The PDK used here is ASAP7 with modified .lib files: the timing, capacitance and power values were changed, while the .lef, .gds and wire RC files are unchanged. All results below are for the modified .lib, and differ from what the original PDK gives.

## src/rtl/ram_share_arbiter.sv

```systemverilog
// ram_share_arbiter: shares the single-port system RAM between the 6502 CPU,
// the VGA renderer's read bursts and the UART program loader's writes.
// The CPU is paused through RDY and only at an opcode fetch (SYNC). Before
// RDY returns, one RESUME cycle puts the CPU's frozen address back on the RAM
// so that the synchronous read data is valid when the CPU continues.
// Optional build macro: ARB_STATS_EN adds saturating stall/burst counters.
module ram_share_arbiter #(
   parameter int ADDR_W = 11,
   parameter int DATA_W = 8
`ifdef ARB_STATS_EN
   ,
   parameter int STAT_W = 16
`endif
) (
   input  logic              clk,
   input  logic              reset,
   input  logic [ADDR_W-1:0] cpu_addr,
   input  logic [DATA_W-1:0] cpu_wdata,
   input  logic              cpu_we,
   input  logic              cpu_sync,
   output logic              cpu_ready,
   input  logic              vid_req,
   input  logic [ADDR_W-1:0] vid_addr,
   output logic              vid_grant,
   output logic              vid_rvalid,
   input  logic              ldr_req,
   input  logic [ADDR_W-1:0] ldr_addr,
   input  logic [DATA_W-1:0] ldr_wdata,
   input  logic              ldr_we,
   output logic              ldr_grant,
   output logic [ADDR_W-1:0] ram_addr,
   output logic [DATA_W-1:0] ram_wdata,
   output logic              ram_we
`ifdef ARB_STATS_EN
   ,
   output logic [STAT_W-1:0] stat_cpu_stall,
   output logic [STAT_W-1:0] stat_vid_bursts
`endif
);

   typedef enum logic [1:0] {
      ST_RESUME = 2'd0,
      ST_CPU    = 2'd1,
      ST_VID    = 2'd2,
      ST_LDR    = 2'd3
   } state_t;

   state_t state_reg;
   logic   cpu_ready_reg;
   logic   vid_grant_reg;
   logic   ldr_grant_reg;
   logic   vid_rvalid_reg;

   // Ownership FSM; grants and RDY are registered alongside the state so they
   // always agree with the RAM mux below.
   always_ff @(posedge clk or negedge reset) begin
      if (!reset) begin
         state_reg      <= ST_RESUME;
         cpu_ready_reg  <= 1'b0;
         vid_grant_reg  <= 1'b0;
         ldr_grant_reg  <= 1'b0;
         vid_rvalid_reg <= 1'b0;
      end else begin
         // RAM output is one cycle behind the address, so valid trails the grant
         vid_rvalid_reg <= (state_reg == ST_VID) && vid_req;
         case (state_reg)
            ST_RESUME: begin
               // requests are deliberately ignored here: the CPU always gets
               // at least one instruction between bursts
               state_reg     <= ST_CPU;
               cpu_ready_reg <= 1'b1;
            end
            ST_CPU: begin
               if ((vid_req || ldr_req) && cpu_sync) begin
                  cpu_ready_reg <= 1'b0;
                  if (vid_req) begin
                     state_reg     <= ST_VID;
                     vid_grant_reg <= 1'b1;
                  end else begin
                     state_reg     <= ST_LDR;
                     ldr_grant_reg <= 1'b1;
                  end
               end
            end
            ST_VID: begin
               if (!vid_req) begin
                  vid_grant_reg <= 1'b0;
                  if (ldr_req) begin
                     state_reg     <= ST_LDR;
                     ldr_grant_reg <= 1'b1;
                  end else begin
                     state_reg <= ST_RESUME;
                  end
               end
            end
            ST_LDR: begin
               // video preempts the loader; the write in this cycle still lands
               if (vid_req) begin
                  state_reg     <= ST_VID;
                  ldr_grant_reg <= 1'b0;
                  vid_grant_reg <= 1'b1;
               end else if (!ldr_req) begin
                  state_reg     <= ST_RESUME;
                  ldr_grant_reg <= 1'b0;
               end
            end
            default: begin
               state_reg     <= ST_RESUME;
               cpu_ready_reg <= 1'b0;
               vid_grant_reg <= 1'b0;
               ldr_grant_reg <= 1'b0;
            end
         endcase
      end
   end

   // RAM port mux on the current owner; RESUME re-presents the CPU address read-only.
   always_comb begin
      ram_addr  = cpu_addr;
      ram_wdata = cpu_wdata;
      ram_we    = 1'b0;
      case (state_reg)
         ST_CPU: ram_we = cpu_we & cpu_ready_reg;
         ST_VID: ram_addr = vid_addr;
         ST_LDR: begin
            ram_addr  = ldr_addr;
            ram_wdata = ldr_wdata;
            ram_we    = ldr_we;
         end
         default: ram_we = 1'b0;
      endcase
   end

   assign cpu_ready  = cpu_ready_reg;
   assign vid_grant  = vid_grant_reg;
   assign ldr_grant  = ldr_grant_reg;
   assign vid_rvalid = vid_rvalid_reg;

`ifdef ARB_STATS_EN
   logic              enter_vid;
   logic [STAT_W-1:0] stall_cnt_reg;
   logic [STAT_W-1:0] burst_cnt_reg;

   // VID is entered only from CPU (at SYNC) or by preempting the loader
   assign enter_vid = ((state_reg == ST_CPU) && cpu_sync && vid_req) ||
                      ((state_reg == ST_LDR) && vid_req);

   // Saturating statistics counters, cleared by reset.
   always_ff @(posedge clk or negedge reset) begin
      if (!reset) begin
         stall_cnt_reg <= '0;
         burst_cnt_reg <= '0;
      end else begin
         if (!cpu_ready_reg && (stall_cnt_reg != {STAT_W{1'b1}}))
            stall_cnt_reg <= stall_cnt_reg + STAT_W'(1);
         if (enter_vid && (burst_cnt_reg != {STAT_W{1'b1}}))
            burst_cnt_reg <= burst_cnt_reg + STAT_W'(1);
      end
   end

   assign stat_cpu_stall  = stall_cnt_reg;
   assign stat_vid_bursts = burst_cnt_reg;
`endif

endmodule

```

## config.mk

```make
export PLATFORM = asap7
export DESIGN_NAME = ram_share_arbiter
export DESIGN_NICKNAME = d
export VERILOG_FILES = /design/src/rtl/ram_share_arbiter.sv
export SDC_FILE = /design/constraint.sdc
export NUM_CORES = 1
export LEC_CHECK = 0
export BUFFER_PORTS_ARGS = -buffer_cell BUFx3_ASAP7_75t_R
export CAP_MARGIN = 25
export CORE_ASPECT_RATIO = 1.4
export CORE_MARGIN = 0.5
export CORE_UTILIZATION = 42
export CORNER = TC
export DETAILED_ROUTE_END_ITERATION = 16
export PLACE_DENSITY = 0.88
export SETUP_SLACK_MARGIN = 40.0
export SLEW_MARGIN = 10
export SYNTH_ARGS = -nofsm -noshare
export SYNTH_HDL_FRONTEND = slang
export SYNTH_SLANG_ARGS = --single-unit
export TC_NLDM_LIB_FILES = /design/modified/asap7sc7p5t_AO_RVT_TT_nldm_211120.lib /design/modified/asap7sc7p5t_INVBUF_RVT_TT_nldm_220122.lib /design/modified/asap7sc7p5t_OA_RVT_TT_nldm_211120.lib /design/modified/asap7sc7p5t_SIMPLE_RVT_TT_nldm_211120.lib /design/modified/asap7sc7p5t_SEQ_RVT_TT_nldm_220123.lib
export TNS_END_PERCENT = 1
```

## constraint.sdc

```tcl
# times in ps, capacitances in fF
create_clock -name clk -period 540 [get_ports clk]
set_input_delay 81 -clock clk [delete_from_list [all_inputs] [get_ports clk]]
set_output_delay 81 -clock clk [all_outputs]
set_load 1 [all_outputs]
```

## asap7_excerpts/config.mk

```make
# Excerpt of asap7/config.mk
# The design's config.mk overrides what is set with ?=.
export DONT_USE_CELLS          = *x1p*_ASAP7* *xp*_ASAP7*
export DONT_USE_CELLS          += SDF* ICG*
export MIN_ROUTING_LAYER       ?= M2
export MIN_CLK_ROUTING_LAYER   ?= M4
export MAX_ROUTING_LAYER       ?= M7
```

## asap7_excerpts/tech.lef

```lef
# Excerpt of asap7/lef/asap7_tech_1x_201209.lef
LAYER M1
  TYPE ROUTING ;
  DIRECTION VERTICAL ;
  PITCH 0.036 ;
  WIDTH 0.018 ;
END M1
LAYER M2
  TYPE ROUTING ;
  DIRECTION HORIZONTAL ;
  WIDTH 0.018 ;
  PITCH 0.045 0.036 ;
END M2
LAYER M3
  TYPE ROUTING ;
  DIRECTION VERTICAL ;
  PITCH 0.036 ;
  WIDTH 0.018 ;
END M3
LAYER M4
  TYPE ROUTING ;
  DIRECTION HORIZONTAL ;
  PITCH 0.048 ;
  WIDTH 0.024 ;
END M4
LAYER M5
  TYPE ROUTING ;
  DIRECTION VERTICAL ;
  PITCH 0.048 ;
  WIDTH 0.024 ;
END M5
LAYER M6
  TYPE ROUTING ;
  DIRECTION HORIZONTAL ;
  PITCH 0.064 ;
  WIDTH 0.032 ;
END M6
LAYER M7
  TYPE ROUTING ;
  DIRECTION VERTICAL ;
  PITCH 0.064 ;
  WIDTH 0.032 ;
  TYPE ROUTING ;
  DIRECTION VERTICAL ;
END M7
# Excerpt of asap7/lef/asap7sc7p5t_28_R_1x_220121a.lef
SITE asap7sc7p5t
  CLASS CORE ;
  SIZE 0.054 BY 0.270 ;
END asap7sc7p5t
```

## asap7_excerpts/setRC.tcl

```tcl
# Excerpt of asap7/setRC.tcl
# kohm/um and fF/um, for estimates until the routed wires are extracted.
set_layer_rc -layer M2 -resistance 4.62311E-02 -capacitance 1.84542E-01
set_layer_rc -layer M3 -resistance 3.63251E-02 -capacitance 1.53955E-01
set_layer_rc -layer M4 -resistance 2.03083E-02 -capacitance 1.89434E-01
set_layer_rc -layer M5 -resistance 1.93005E-02 -capacitance 1.71593E-01
set_layer_rc -layer M6 -resistance 1.18619E-02 -capacitance 1.76146E-01
set_layer_rc -layer M7 -resistance 1.25311E-02 -capacitance 1.47030E-01
set_wire_rc -signal -resistance 3.23151E-02 -capacitance 1.73323E-01
set_wire_rc -clock -resistance 5.13971E-02 -capacitance 1.44549E-01
```

## asap7_excerpts/modified/cells.lib

```liberty
/* modified .lib: these are not the original PDK's values */
/* Excerpt of the modified library that the flow read. It holds, for a selection of cell families,
   the type with the most instances after synthesis of run 1. Some cells of the worst setup path
   after synthesis of run 1 are included. Some of that path's arcs have their delay table, with only
   the index points near the path's slews and loads. Where several tables fit an arc's edges, the
   slowest sets its delay; tables that set no delay on this path are left out. The other tables are
   samples, cut to their first index points. All files have the units and conditions of the first.
   Other cells, attributes and tables are omitted. */
/* /design/modified/asap7sc7p5t_AO_RVT_TT_nldm_211120.lib (modified) */
library (asap7sc7p5t_AO_RVT_TT_nldm_211120) {
  delay_model : table_lookup;
  capacitive_load_unit (1,ff);
  leakage_power_unit : "1pW";
  time_unit : "1ps";
  voltage_unit : "1V";
  nom_voltage : 0.7;
  lu_table_template (delay_template_7x7_x1) {
    variable_1 : input_net_transition;
    variable_2 : total_output_net_capacitance;
  }
  power_lut_template (power_template_7x7_x1) {
    variable_1 : input_transition_time;
    variable_2 : total_output_net_capacitance;
  }
  cell (AO21x1_ASAP7_75t_R) {
    area : 0.08748;
    leakage_power () {
      value : 86.1464;
    }
    pin (Y) {
      direction : output;
      function : "(A1 * A2) + (B)";
      timing () {
        related_pin : "A2";
        timing_sense : positive_unate;
        timing_type : combinational;
        cell_fall (delay_template_7x7_x1) {
          index_1 ("10, 20, 40");
          index_2 ("0.72, 1.44, 2.88");
          values ( \
            "28.4493, 32.6774, 39.8538", \
            "32.674, 36.8906, 44.1951", \
            "39.5865, 43.9841, 51.5428" \
          );
        }
      }
      timing () {
        related_pin : "B";
        timing_sense : positive_unate;
        timing_type : combinational;
        when : "(!A1 * A2)";
        cell_fall (delay_template_7x7_x1) {
          index_1 ("10, 20, 40");
          index_2 ("0.72, 1.44");
          values ( \
            "30.8818, 35.1539", \
            "34.4644, 38.708", \
            "40.5184, 44.9051" \
          );
        }
      }
      internal_power () {
        related_pin : "B";
        when : "(!A1 * !A2)";
        rise_power (power_template_7x7_x1) {
          index_1 ("5, 10");
          index_2 ("0.72, 1.44, 2.88");
          values ( \
            "0.124319, 0.129305, 0.133387", \
            "0.119202, 0.123907, 0.128139" \
          );
        }
      }
    }
    pin (A1) {
      direction : input;
      capacitance : 0.656109;
    }
    pin (A2) {
      direction : input;
      capacitance : 0.672624;
    }
    pin (B) {
      direction : input;
      capacitance : 0.67347;
    }
  }
}
/* /design/modified/asap7sc7p5t_INVBUF_RVT_TT_nldm_220122.lib (modified) */
library (asap7sc7p5t_INVBUF_RVT_TT_nldm_211120) {
  lu_table_template (delay_template_7x7_x1) {
    variable_1 : input_net_transition;
    variable_2 : total_output_net_capacitance;
  }
  cell (BUFx2_ASAP7_75t_R) {
    area : 0.0729;
    leakage_power () {
      value : 81.8556;
    }
    pin (Y) {
      direction : output;
      function : "A";
    }
    pin (A) {
      direction : input;
      capacitance : 0.454137;
    }
  }
  cell (BUFx3_ASAP7_75t_R) {
    area : 0.08748;
    pin (Y) {
      direction : output;
      function : "A";
      timing () {
        related_pin : "A";
        timing_sense : positive_unate;
        timing_type : combinational;
        cell_fall (delay_template_7x7_x1) {
          index_1 ("40, 80");
          index_2 ("2.88, 5.76, 11.52");
          values ( \
            "42.7806, 48.1851, 57.5614", \
            "55.0306, 60.7503, 70.4474" \
          );
        }
      }
    }
    pin (A) {
      direction : input;
      capacitance : 0.535152;
    }
  }
  cell (INVx1_ASAP7_75t_R) {
    area : 0.04374;
    leakage_power () {
      value : 34.2764;
    }
    pin (Y) {
      direction : output;
      function : "!A";
      timing () {
        related_pin : "A";
        timing_sense : negative_unate;
        timing_type : combinational;
        cell_rise (delay_template_7x7_x1) {
          index_1 ("5, 10, 20");
          index_2 ("0.72, 1.44");
          values ( \
            "11.4659, 16.3365", \
            "14.4409, 19.2824", \
            "19.2447, 25.3459" \
          );
        }
      }
    }
    pin (A) {
      direction : input;
      capacitance : 0.669522;
    }
  }
}
/* /design/modified/asap7sc7p5t_OA_RVT_TT_nldm_211120.lib (modified) */
library (asap7sc7p5t_OA_RVT_TT_nldm_211120) {
  lu_table_template (delay_template_7x7_x1) {
    variable_1 : input_net_transition;
    variable_2 : total_output_net_capacitance;
  }
  cell (OA21x2_ASAP7_75t_R) {
    area : 0.10206;
    leakage_power () {
      value : 224.056;
    }
    pin (Y) {
      direction : output;
      function : "(A1 * B) + (A2 * B)";
      timing () {
        related_pin : "A1";
        timing_sense : positive_unate;
        timing_type : combinational;
        cell_rise (delay_template_7x7_x1) {
          index_1 ("5, 10, 20");
          index_2 ("1.44, 2.88, 5.76");
          values ( \
            "29.0282, 34.1035, 42.9126", \
            "31.1212, 36.1931, 44.9913", \
            "35.6769, 40.6718, 49.4854" \
          );
        }
      }
    }
    pin (A1) {
      direction : input;
      capacitance : 0.42156;
    }
    pin (A2) {
      direction : input;
      capacitance : 0.444517;
    }
    pin (B) {
      direction : input;
      capacitance : 0.435217;
    }
  }
}
/* /design/modified/asap7sc7p5t_SIMPLE_RVT_TT_nldm_211120.lib (modified) */
library (asap7sc7p5t_SIMPLE_RVT_TT_nldm_211120) {
  lu_table_template (delay_template_7x7_x1) {
    variable_1 : input_net_transition;
    variable_2 : total_output_net_capacitance;
  }
  power_lut_template (power_template_7x7_x1) {
    variable_1 : input_transition_time;
    variable_2 : total_output_net_capacitance;
  }
  cell (AND2x2_ASAP7_75t_R) {
    area : 0.08748;
    leakage_power () {
      value : 169.258;
    }
    pin (Y) {
      direction : output;
      function : "(A * B)";
      timing () {
        related_pin : "A";
        timing_sense : positive_unate;
        timing_type : combinational;
        cell_fall (delay_template_7x7_x1) {
          index_1 ("20, 40");
          index_2 ("1.44, 2.88");
          values ( \
            "50.8392, 57.063", \
            "64.1204, 70.5234" \
          );
        }
      }
      internal_power () {
        related_pin : "B";
        rise_power (power_template_7x7_x1) {
          index_1 ("5, 10");
          index_2 ("1.44, 2.88");
          values ( \
            "0.225875, 0.236101", \
            "0.221512, 0.231626" \
          );
        }
      }
    }
    pin (A) {
      direction : input;
      capacitance : 0.473659;
    }
    pin (B) {
      direction : input;
      capacitance : 0.515796;
    }
  }
  cell (NAND2x1_ASAP7_75t_R) {
    area : 0.08748;
    leakage_power () {
      value : 96.7096;
    }
    pin (Y) {
      direction : output;
      function : "(!A) + (!B)";
      timing () {
        related_pin : "A";
        timing_sense : negative_unate;
        timing_type : combinational;
        cell_rise (delay_template_7x7_x1) {
          index_1 ("5, 10, 20");
          index_2 ("0.72, 1.44");
          values ( \
            "14.6317, 18.8112", \
            "17.0504, 21.3671", \
            "22.2085, 26.4438" \
          );
        }
      }
    }
    pin (A) {
      direction : input;
      capacitance : 0.980281;
    }
    pin (B) {
      direction : input;
      capacitance : 0.980428;
    }
  }
  cell (NOR2x2_ASAP7_75t_R) {
    area : 0.1458;
    leakage_power () {
      value : 121.453;
    }
    pin (Y) {
      direction : output;
      function : "(!A * !B)";
      timing () {
        related_pin : "A";
        timing_sense : negative_unate;
        timing_type : combinational;
        cell_rise (delay_template_7x7_x1) {
          index_1 ("5, 10, 20");
          index_2 ("1.44, 2.88, 5.76");
          values ( \
            "17.8127, 23.2759, 34.0245", \
            "20.6613, 26.1599, 36.9622", \
            "25.1546, 31.2961, 42.1801" \
          );
        }
      }
    }
    pin (A) {
      direction : input;
      capacitance : 1.77633;
    }
    pin (B) {
      direction : input;
      capacitance : 1.88676;
    }
  }
  cell (OR2x6_ASAP7_75t_R) {
    area : 0.17496;
    leakage_power () {
      value : 295.546;
    }
    pin (Y) {
      direction : output;
      function : "(A) + (B)";
      timing () {
        related_pin : "A";
        timing_sense : positive_unate;
        timing_type : combinational;
        cell_rise (delay_template_7x7_x1) {
          index_1 ("5, 10");
          index_2 ("2.88, 5.76, 11.52");
          values ( \
            "20.7481, 23.6504, 28.5608", \
            "22.5306, 25.4276, 30.3294" \
          );
        }
      }
    }
    pin (A) {
      direction : input;
      capacitance : 0.915084;
    }
    pin (B) {
      direction : input;
      capacitance : 0.902628;
    }
  }
  cell (TIEHIx1_ASAP7_75t_R) {
    area : 0.04374;
    leakage_power () {
      value : 0.99959;
    }
    pin (H) {
      direction : output;
      function : "1";
    }
  }
}
/* /design/modified/asap7sc7p5t_SEQ_RVT_TT_nldm_220123.lib (modified) */
library (asap7sc7p5t_SEQ_RVT_TT_nldm_220123) {
  lu_table_template (delay_template_7x7) {
    variable_1 : input_net_transition;
    variable_2 : total_output_net_capacitance;
  }
  power_lut_template (passive_power_template_7x1) {
    variable_1 : input_transition_time;
  }
  cell (DFFASRHQNx1_ASAP7_75t_R) {
    area : 0.37908;
    leakage_power () {
      value : 170.247;
    }
    pin (QN) {
      direction : output;
      function : "IQN";
      timing () {
        related_pin : "CLK";
        timing_sense : non_unate;
        timing_type : rising_edge;
        cell_fall (delay_template_7x7) {
          index_1 ("5, 10");
          index_2 ("5.76, 11.52");
          values ( \
            "107.258, 136.006", \
            "109.558, 138.312" \
          );
        }
      }
    }
    pin (CLK) {
      direction : input;
      capacitance : 0.449012;
      internal_power () {
        when : "(!D * !RESETN * !SETN * !QN)";
        rise_power (passive_power_template_7x1) {
          index_1 ("5, 10");
          values ( \
            "0.419212, 0.41465" \
          );
        }
      }
    }
    pin (D) {
      direction : input;
      capacitance : 0.544829;
    }
    pin (RESETN) {
      direction : input;
      capacitance : 0.717596;
    }
    pin (SETN) {
      direction : input;
      capacitance : 1.04707;
    }
    ff (IQN,IQNN) {
      clear : "!SETN";
      clocked_on : "CLK";
      next_state : "!D";
      preset : "!RESETN";
    }
  }
}
```

(results with the modified .lib)
# [Yosys cells after proc, flatten, opt, wreduce, memory -nomap -nowiden]
# Cells that the tools add are included.
[word_totals] regBits=6 latchBits=0 ramBits=0 mem_bits_ro=0 inputBits=56 out_inout_bits=24 elab_cells=47 mem_count=0
[classes] addsub=0 multipliers=0 n_div=0 n_lt_le_gt_ge=0 n_eq_ne=8 shifts=0 n_mux=23 bitwise=1 reduce_logical=10
[ops] op="$pmux W11 S2" n=1
[ops] op="$mux W1" n=11
[ops] op="$mux W2" n=5
[ops] op="$mux W8" n=1
[ops] op="$ne A2 B2 Y1 const B" n=4
[ops] op="$pmux W2 S4" n=1
[ops] op="$pmux W1 S3" n=2
[ops] op="$reduce_and A3 Y1" n=2
[ops] op="$reduce_and A6 Y1" n=1
[ops] op="$eq A2 B2 Y1 const B" n=2
[ops] op="$pmux W1 S2" n=2
[ops] op="$ne A3 B3 Y1 const B" n=1
[ops] op="$reduce_bool A3 Y1" n=1
[ops] op="$eq A2 B1 Y1 const B" n=1
[ops] op="$logic_and A1 B1 Y1" n=2
[ops] op="$logic_not A2 Y1" n=1
[ops] op="$reduce_and A2 Y1" n=1
[ops] op="$reduce_bool A2 Y1" n=1
[ops] op="$and A1 B1 Y1" n=1
[ops] op="$logic_or A1 B1 Y1" n=1

# [Longest topological paths before layout]
# Gate-level depths: netlist of run 1.
[logic_depth] ltp_word=4 depth_mapped=5 depth_no_buf=3

# [Worst setup path before layout of run 1]
# OpenSTA, ideal clock, no wires.
[synth_timing] path_type="register -> output" start="reg state_reg[0]" end="out ram_addr[2]" t_arrival_ps=279.5 t_required_ps=459.0 path_slack_ps=179.5 path_stages_with_launch=5 n_path_buf=1 path_cell_list="DFFASRHQNx1 BUFx3 AND2x2 AO21x1 AO21x1"
[synth_via] elab_chain_cells=2 elab_cells_between_ends=3 classes_between="eq/ne: 2; mux: 1"
[synth_rtl] item="start: declaration" line="48" text="state_t state_reg;"
[synth_rtl] item="start signal: assignment" line="58" text="state_reg <= ST_RESUME;"
[synth_rtl] item="start signal: assignment" line="70" text="state_reg <= ST_CPU;"
[synth_rtl] item="start signal: assignment" line="77" text="state_reg <= ST_VID;"
[synth_rtl] item="$eq A2 B2 Y1" line="122" text="case (state_reg)"
[synth_rtl] item="$pmux W11 S2 *" line="122"
[synth_rtl] item="end: declaration" line="31" text="output logic [ADDR_W-1:0] ram_addr,"
# Every way passes the cells marked *; elsewhere a longest branch is shown, timed or not.

# [Worst setup path after layout of run 1]
[layout_timing] start="reg state_reg[1]" end="out ram_we"
[layout_via] elab_chain_cells=2 elab_cells_between_ends=3 classes_between="eq/ne: 2; mux: 1"
[layout_rtl] item="$eq A2 B2 Y1 / $eq A2 B1 Y1 (equally long branches)" line="122"
[layout_rtl] item="$pmux W1 S2 *" line="122"
[layout_rtl] item="end: declaration" line="33" text="output logic ram_we"
# Marked as above.

# [Use of the excerpt's cells after synthesis of run 1]
[synth_cells_by_type] cell="AO21x1" n=34 area_um2=2.974
[synth_cells_by_type] cell="AND2x2" n=31 area_um2=2.712
[synth_cells_by_type] cell="DFFASRHQNx1" n=6 area_um2=2.274
[synth_cells_by_type] cell="INVx1" n=6 area_um2=0.262
[synth_cells_by_type] cell="BUFx2" n=5 area_um2=0.364
[synth_cells_by_type] cell="OA21x2" n=4 area_um2=0.408
[synth_cells_by_type] cell="BUFx3" n=2 area_um2=0.175
[synth_cells_by_type] cell="NAND2x1" n=2 area_um2=0.175
[synth_cells_by_type] cell="OR2x6" n=1 area_um2=0.175
[synth_cells_by_type] cell="NOR2x2" n=1 area_um2=0.146
[synth_cells_by_type] cell="TIEHIx1" n=1 area_um2=0.044
[synth_cells_by_type] cell="other types (10)" n=12 area_um2=1.443
[synth_cells_by_type] cell="all cells" n=105 area_um2=11.154

# [Slew, load and delay along the worst setup path after synthesis of run 1]
# OpenSTA, ideal clock, no wires.
[synth_path_start] path_type="register -> output" launch_clk_at_ps=0.0
[synth_arcs] cell="DFFASRHQNx1" arc="CLK -> QN" edge_in_out="rise -> fall" input_slew_ps=0.0 fanout=7 load_fF=5.99 cell_delay_ps=106.1
[synth_arcs] cell="BUFx3" arc="A -> Y" edge_in_out="fall -> fall" input_slew_ps=76.9 fanout=10 load_fF=4.75 cell_delay_ps=57.8
[synth_arcs] cell="AND2x2" arc="A -> Y" edge_in_out="fall -> fall" input_slew_ps=24.8 fanout=1 load_fF=0.67 cell_delay_ps=50.7
[synth_arcs] cell="AO21x1" arc="B -> Y" edge_in_out="fall -> fall" input_slew_ps=15.7 fanout=1 load_fF=0.67 cell_delay_ps=32.6
[synth_arcs] cell="AO21x1" arc="A2 -> Y" edge_in_out="fall -> fall" input_slew_ps=15.1 fanout=1 load_fF=1.00 cell_delay_ps=32.2
[synth_path_end] t_arrival_ps=279.5 t_required_ps=459.0 path_slack_ps=179.5

(results with the modified .lib)
==> metrics.csv, run 1 <==
metric,value,unit
path_clk_slew,16,ps
setup_slack,53.7,ps
p_leak,12.8,nW
vdd_ir_drop_max,0.00264,V
swShare,27.5,%
ff_latch_area,2.27,µm²
die_area,38.0,µm²
rsz0062_at_grt,no,
layout_worst_path_cycle_share,90.1,%
crit_family,flip-flops,
synth.most_common_cell,AO21x1,
critPathSlowestCell,DFFASRHQNx1,
clock-sinks,6,
maxSlewViolCount,0,
root_buffer,BUFx2,
grt_pass1_vias,1303,
path_cells,INVx2 > AND2x2 > OA21x2 > BUFx3,
slowest_delay,116,ps
finalSetupViolCount,0,
synthesis.instances,105,
place.gp.congestion,0.527,
synth_flop_cell,DFFASRHQNx1,
post-cts-setup-buffers,2,
final_area,19.1,µm²
drt_pass1_iterations,2,
ant_nets,0,
yosysUniqueCellTypes,21,
insertedDiodeCount,0,
hp-class,input port to asynchronous set/reset pin,
synth_common_cells,"AO21x1, AND2x2, DFFASRHQNx1, INVx1, BUFx2",
port_buffers,79,
vias,1198,
die_h,7.10,µm
die_w,5.36,µm
power.density,5790,mW/mm²
cap_violations,0,
placed_area,18.7,µm²
yosysSeqAreaShare,20.4,%
start_kind,flip-flop,
p_int,0.0000801,W
yosys_warnings,1,
synth_area,11.2,µm²
worstMarginPinSlew,119,ps
clock_skew,1.98,ps
clkLatencyLatePin,51,ps
hpwlAfterDp,261,µm
overflow,0,
max_slew_margin,62.7,%
finalPower,0.000111,W
post-route-min-period,486,ps
largest_reg_flops,2,
cp.buffers_inverters,2,
cts_tree,done,
yosysTopAreaCellShare,26.7,%
avgRoutedWirePerCell,1.30,µm
cts_buffers,3,
synth.avg_cell_area,0.106,µm²
grt_pass1_wl,503,µm
routed_via_density,5.21,
tns,0,ps
track_usage,10.5,%
cts_hold_buf,0,
pre_cts_ws,78.2,ps
combinationalPowerShare,66.4,%
multiInputGateArea,7.51,µm²
p_seq_share,23.5,%
fp.coreArea,25.3,µm²
layout-drive-gt1-share,68.3,%
clk_path_buf_depth,2,
num_io_pins,80,
grt_max_degree,17,
pwr-share-clk,10.1,%
yosys.area.top_type,AO21x1,
worstSetupPathType,flip-flop to output pin,
ys_top_cells_by_area,"AO21x1, AND2x2, DFFASRHQNx1",
post_cts_resized,0,
end_kind,output pin,
htreeDepth,1,
drcViolationCount,0,
nNetsFinal,244,
wirelength,298,µm
hold_viol,0,
fill_cells,140,
cp_max_fo,16,
required,459,ps
outcome,completed,
fmax,2.06,GHz
drtIter0Drc,8,
arrival,405,ps
synth-seq-cells,6,
power.switching,0.0000304,W
ys_async_sr_fraction,100,%
num_rows,22,
area_delta_synth_final,71.2,%
utilization,75.4,%
start_util,44.0,%
[layer usage]
layer,up-vias,wire [µm],global-route usage [%]
M6,0,0,0
M2,564,86,18.1
M1,504,-,-
M4,25,45,5.31
M3,105,148,22.6
M7,-,0,0
M5,0,16,5.17
[power by group through the flow]
stage	clock network (W)	logic (W)	registers, W
floorplan	0	0.0000481	0.0000256
global placement	0	0.0000708	0.0000273
detailed placement	0	0.0000717	0.0000275
CTS	0.0000113	0.0000738	0.0000260
global route	0.0000118	0.0000764	0.0000262
finish	0.0000111	0.0000734	0.0000260
[cell type report]
class	instances	share of cell area, %
Timing Repair Buffer	82	37.6
Sequential cell	6	11.9
Clock buffer	3	1.15
Tie cell	6	1.37
Multi-Input combinational cell	81	39.3
Tap cell	44	6.72
Inverter	8	1.98
[stage by stage]
step           cells  hold slack (ps)
2_1_floorplan    110             52.9
4_1_cts          230             14.1
5_1_grt          230             12.0
6_report         230             15.1
3_5_place_dp     225             73.4
3_3_place_gp     225             73.1
[final timing paths]
path	start	endpoint	slack, ps	depth (start not counted)
worst min register to register	cpu_ready	cpu_ready	79	1
worst max register to register	state_reg[1]	ldr_grant	199	4
min in group clk	vid_req	state_reg[1]	67	2
worst min-delay path	reset	vid_grant	15	1
worst max-delay path	state_reg[1]	ram_we	54	4
max in group asynchronous	reset	cpu_ready	508	1
[layout by cell type, fill, tap and decap left out]
master,instances
AND2x2,31
AND3x1,2
AND4x2,1
AO21x1,34
AO22x1,1
BUFx2,3
BUFx3,82
DFFASRHQNx1,6
INVx1,6
INVx2,2
NAND2x1,2
NOR2x2,1
OA211x2,1
OA21x2,4
OA22x2,1
OAI22x1,1
OR2x6,1
OR3x1,1
TIEHIx1,6
[kinds of logic after synthesis]
logic type,count (synthesis),share of synthesized area [%]
flip-flops,6,20.4
AND/OR/NAND/NOR,39,32.2
buffers and inverters,17,11.9
other,1,0.392
AO/OA/AOI/OAI,42,35.2
[worst reg2reg max path: stages, from the launching register on]
cell and delay [ps]:
DFFASRHQNx1 116, BUFx3 63, OR2x6 39, AO21x1 26
AND4x2 71
(Power assumes the default switching activity.)
==> inputs of run 2 (changes only) <==
--- a/config.mk
+++ b/config.mk
@@ -5,14 +5,16 @@
 export SDC_FILE = /design/constraint.sdc
 export NUM_CORES = 1
 export LEC_CHECK = 0
+export ABC_AREA = 1
 export BUFFER_PORTS_ARGS = -buffer_cell BUFx3_ASAP7_75t_R
 export CAP_MARGIN = 25
 export CORE_ASPECT_RATIO = 1.4
 export CORE_MARGIN = 0.5
-export CORE_UTILIZATION = 42
+export CORE_UTILIZATION = 43
 export CORNER = TC
+export CTS_CLUSTER_DIAMETER = 50
 export DETAILED_ROUTE_END_ITERATION = 16
-export PLACE_DENSITY = 0.88
+export PLACE_DENSITY = 0.89
 export SETUP_SLACK_MARGIN = 40.0
 export SLEW_MARGIN = 10
 export SYNTH_ARGS = -nofsm -noshare
(results with the modified .lib)
==> run 2 against run 1 <==
Power grew 110%. Worst hold slack hardly changed. Global-route usage decreased by 0.32 points. First-iteration DRC count rose to 2.8 times the previous value. Die area up 2.0%. Final cell count decreased by 1.7%. Flip-flop and latch count is the same. Sequential share of layout area fell by 0.081 points. Critical endpoint unchanged.
==> metrics.csv, run 2 <==
metric,value,unit
root_buffer,BUFx2,
multiInputGateArea,6.93,µm²
ff_latch_area,2.27,µm²
num_io_pins,80,
arrival,436,ps
grt_max_degree,23,
cp_max_fo,22,
ys_async_sr_fraction,100,%
vdd_ir_drop_max,0.00564,V
maxSlewViolCount,0,
critPathSlowestCell,DFFASRHQNx1,
ant_nets,0,
hp-class,input port to asynchronous set/reset pin,
worstMarginPinSlew,172,ps
vias,1252,
ys_top_cells_by_area,"DFFASRHQNx1, AO221x1, NAND2x1",
grt_pass1_wl,491,µm
synthesis.instances,108,
drt_pass1_iterations,4,
synth_flop_cell,DFFASRHQNx1,
post-cts-setup-buffers,0,
max_slew_margin,46.4,%
path_cells,NOR2x2 > AO32x1 > BUFx3,
area_delta_synth_final,64.5,%
start_util,45.6,%
tns,0,ps
fill_cells,146,
drtIter0Drc,22,
track_usage,10.2,%
synth.avg_cell_area,0.108,µm²
overflow,0,
drcViolationCount,0,
power.density,12200,mW/mm²
die_w,5.41,µm
num_rows,22,
layout-drive-gt1-share,58.2,%
path_clk_slew,17,ps
layout_worst_path_cycle_share,95.8,%
fmax,1.93,GHz
yosys_warnings,1,
place_inst,223,
utilization,74.9,%
hpwlAfterDp,276,µm
cap_violations,0,
rsz0062_at_grt,yes,
clkLatencyLatePin,50,ps
post-route-min-period,517,ps
yosysTopAreaCellShare,19.5,%
hold_viol,0,
synth_area,11.7,µm²
port_buffers,79,
cts_buffers,3,
instances_no_fill,226,
required,459,ps
fp.coreArea,25.7,µm²
outcome,completed,
yosysSeqAreaShare,19.5,%
synth-seq-cells,6,
r2r_end,state_reg[1],
clk_path_buf_depth,2,
rrSetupSlack,144,ps
start_kind,flip-flop,
routed_via_density,5.54,
yosysUniqueCellTypes,23,
end_kind,output pin,
die_h,7.17,µm
cts_tree,done,
final_common_cell,BUFx3,
clock_skew,1.50,ps
yosys.area.top_type,DFFASRHQNx1,
insertedDiodeCount,0,
synth.most_common_cell,INVx1,
r2r-start,state_reg[1],
largest_reg_flops,2,
m3WireLength,145,µm
avgRoutedWirePerCell,1.38,µm
wirelength,312,µm
p_leak,10.9,nW
worstSetupPathType,flip-flop to output pin,
place.gp.congestion,0.471,
finalSetupViolCount,0,
m4WireLength,56,µm
synth_common_cells,"INVx1, NAND2x1, AO221x1, BUFx2, OR3x1",
drt-m2-wl,88,µm
reg2regPathDepth,3,
htreeDepth,1,
slowest_delay,135,ps
grt_pass1_vias,1203,
clock-sinks,6,
nNetsFinal,240,
layout_common_cells,"BUFx3, INVx1, NAND2x1",
die_area,38.8,µm²
run 2: worst max-delay path by stage:
stage                         endpoint  slack (ps)          from
after floorplan           ram_wdata[1]         183  state_reg[0]
after global placement          ram_we          30  state_reg[1]
after detailed placement        ram_we          23  state_reg[1]
after CTS                       ram_we          25  state_reg[1]
after global routing            ram_we           8  state_reg[1]
final                           ram_we          23  state_reg[1]
run 2: layer usage:
metal	global-route usage, %	share of wire, %	up-vias
M7	0	0	-
M6	0	0	0
M5	5.79	7.1	0
M4	3.89	18	31
M3	20.8	46	119
M2	19.3	28	606
M1	-	-	496
run 2: cell type report:
class	instances	share of cell area, %
clock buffers	3	1.14
inverters	23	6.14
multi-input cells	63	36.0
flip-flops and latches	6	11.8
well taps	44	6.67
tie cells	6	1.36
repair buffers	81	36.8
run 2: report_power, final:
group / switching (W) / total [W] / internal, W
Clock: 0.00000433 / 0.0000111 / 0.00000681
Sequential: 0.0000109 / 0.0000463 / 0.0000354
Combinational: 0.0000697 / 0.000178 / 0.000108
Total: 0.0000850 / 0.000236 / 0.000151
run 2: logic make-up (layout without fill, tap and decap cells):
group	after synthesis	in the layout	share of synthesized area, %
other cells	1	6	0.374
compound gates	31	31	32.8
flops	6	6	19.5
buf+inv	38	107	21.4
simple gates	32	32	25.9
run 2: critical path: cells and delay by family (launching register included):
| kind | cells | cell delay, ps |
|---|---|---|
| buffers and inverters | 1 | 31 |
| AND/OR/NAND/NOR | 1 | 127 |
| AO/OA/AOI/OAI | 1 | 90 |
| flip-flops | 1 | 135 |
run 2: stage by stage:
stage	hold WS, ps	setup WS, ps	total power, W	cell area, µm²
CTS	14.9	25.0	0.000236	19.2
finish	15.1	22.7	0.000236	19.2
detailed placement	73.6	22.6	0.000224	19.0
global placement	73.5	29.8	0.000222	19.0
floorplan	52.9	183	0.000178	11.9
global route	11.8	7.74	0.000243	19.2
run 2: what timing repair did:
| action | CTS | global route |
|---|---|---|
| pin swaps | 1 | 0 |
| gates resized for setup | 1 | 0 |
| hold endpoints to repair | 0 | 0 |
| endpoints found under the setup margin | 20 | 20 |
| hold buffers | 0 | 0 |
==> inputs of run 3 (changes only) <==
--- a/config.mk
+++ b/config.mk
@@ -10,11 +10,11 @@
 export CAP_MARGIN = 25
 export CORE_ASPECT_RATIO = 1.4
 export CORE_MARGIN = 0.5
-export CORE_UTILIZATION = 43
+export CORE_UTILIZATION = 40
 export CORNER = TC
 export CTS_CLUSTER_DIAMETER = 50
 export DETAILED_ROUTE_END_ITERATION = 16
-export PLACE_DENSITY = 0.89
+export PLACE_DENSITY = 0.84
 export SETUP_SLACK_MARGIN = 40.0
 export SLEW_MARGIN = 10
 export SYNTH_ARGS = -nofsm -noshare
(results with the modified .lib)
==> run 3 against run 2 <==
Worst setup slack improved by 3.0 ps. Critical path depth did not move. Fmax is 0.58% higher. Clock skew grew 0.38 ps. Core utilization shrank 5.6 points. First-iteration DRC count is 77% higher. Wire length is 0.32% lower. Via count shrank 4.2%. Power shrank 0.18%. Register-to-register slack improved by 9 ps.
==> metrics.csv, run 3 (synthesis gave the netlist of run 2 again) <==
metric,value,unit
slowest_delay,134,ps
worstSetupPathType,flip-flop to output pin,
layout_worst_path_cycle_share,95.2,%
port_buffers,79,
tns,0,ps
area_delta_synth_final,65.0,%
power.density,12200,mW/mm²
crit_family,flip-flops,
cts_buffers,3,
die_h,7.40,µm
power.switching,0.0000842,W
insertedDiodeCount,0,
start_kind,flip-flop,
num_io_pins,80,
largest_reg_flops,2,
grt_max_degree,23,
final_area,19.3,µm²
ant_nets,0,
root_buffer,BUFx2,
drt_pass1_iterations,3,
swShare,35.8,%
max_slew_margin,46.1,%
num_rows,23,
post-route-min-period,514,ps
wirelength,311,µm
fp.coreArea,27.8,µm²
overflow,0,
setup_slack,25.7,ps
worstMarginPinSlew,173,ps
layout-drive-gt1-share,58.2,%
cp_max_fo,22,
hold_viol,0,
cap_violations,0,
p_seq_share,20.1,%
clk_path_buf_depth,2,
combinationalPowerShare,75.3,%
finalSetupViolCount,0,
p_leak,10.9,nW
rsz0062_at_grt,yes,
outcome,completed,
routed_via_density,5.26,
clock-sinks,6,
grt_pass1_vias,1165,
maxSlewViolCount,0,
vias,1200,
clkLatencyLatePin,50,ps
track_usage,9.44,%
fill_cells,171,
pre_cts_ws,21.5,ps
start_util,42.0,%
grt_pass1_wl,482,µm
cts_tree,done,
die_w,5.57,µm
hp-class,input port to asynchronous set/reset pin,
final_common_cell,BUFx3,
vdd_ir_drop_max,0.00603,V
critPathSlowestCell,DFFASRHQNx1,
nNetsFinal,240,
htreeDepth,1,
end_kind,output pin,
avgRoutedWirePerCell,1.36,µm
drcViolationCount,0,
pwr-share-clk,4.6,%
path_clk_slew,16,ps
layout_common_cells,"BUFx3, INVx1, NAND2x1",
placed_area,19.0,µm²
cp.buffers_inverters,1,
place.gp.congestion,0.485,
die_area,41.2,µm²
hpwlAfterDp,274,µm
clock_skew,1.88,ps
p_int,0.000151,W
path_cells,NOR2x2 > AO32x1 > BUFx3,
drtIter0Drc,39,
required,459,ps
arrival,433,ps
fmax,1.94,GHz
## run 3: cell counts in the layout (fill, tap and decap cells not counted)
Identical to the previous run, type by type.
## run 3: power by group through the flow
stage	logic [W]	clock network, W	registers [W]
final	0.000177	0.0000108	0.0000472
after CTS	0.000178	0.0000107	0.0000472
after floorplan	0.000136	0	0.0000420
after global routing	0.000184	0.0000117	0.0000479
after detailed placement	0.000178	0	0.0000470
after global placement	0.000175	0	0.0000465
## run 3: final cells by class
type	count	area, µm²	area share [%]
clock buffers	3	0.219	1.13
inverters	23	1.18	6.12
multi-input cells	63	6.93	35.9
flip-flops and latches	6	2.27	11.8
well taps	46	1.34	6.95
tie cells	6	0.262	1.36
repair buffers	81	7.09	36.7
## run 3: worst paths after layout
| check | slack, ps | from | end | depth (start not counted) |
|---|---|---|---|---|
| max | 26 | state_reg[1] | ram_we | 3 |
| min | 17 | reset | state_reg[0] | 1 |
| max reg2reg | 153 | state_reg[1] | state_reg[1] | 3 |
| min reg2reg | 79 | cpu_ready | cpu_ready | 1 |
| max in group asynchronous | 506 | reset | vid_rvalid | 1 |
| min in group clk | 79 | cpu_ready | cpu_ready | 1 |
## run 3: layer usage
metal  vias to the layer above  GRT usage [%]  wire, µm
M7                           -              0         0
M6                           0              0         0
M5                           0           4.65        20
M4                          29           2.98        47
M3                          92           18.2       141
M2                         583           20.4       102
M1                         496              -         -
## run 3: what timing repair did
item,4_1_cts,5_1_grt
pin swaps,1,0
hold buffers,0,0
endpoints found under the setup margin,20,20
setup buffers,0,0
resized for setup,1,0
## run 3: through the flow
step                      cells  total power, W  utilization, %  hold slack, ps
after floorplan             113        0.000178               -            52.9
after global placement      225        0.000222            68.3            73.1
after detailed placement    225        0.000225            68.3            73.2
after CTS                   228        0.000236            69.3            17.4
after global routing        228        0.000243            69.3            13.2
final                       228        0.000235            69.3            16.6
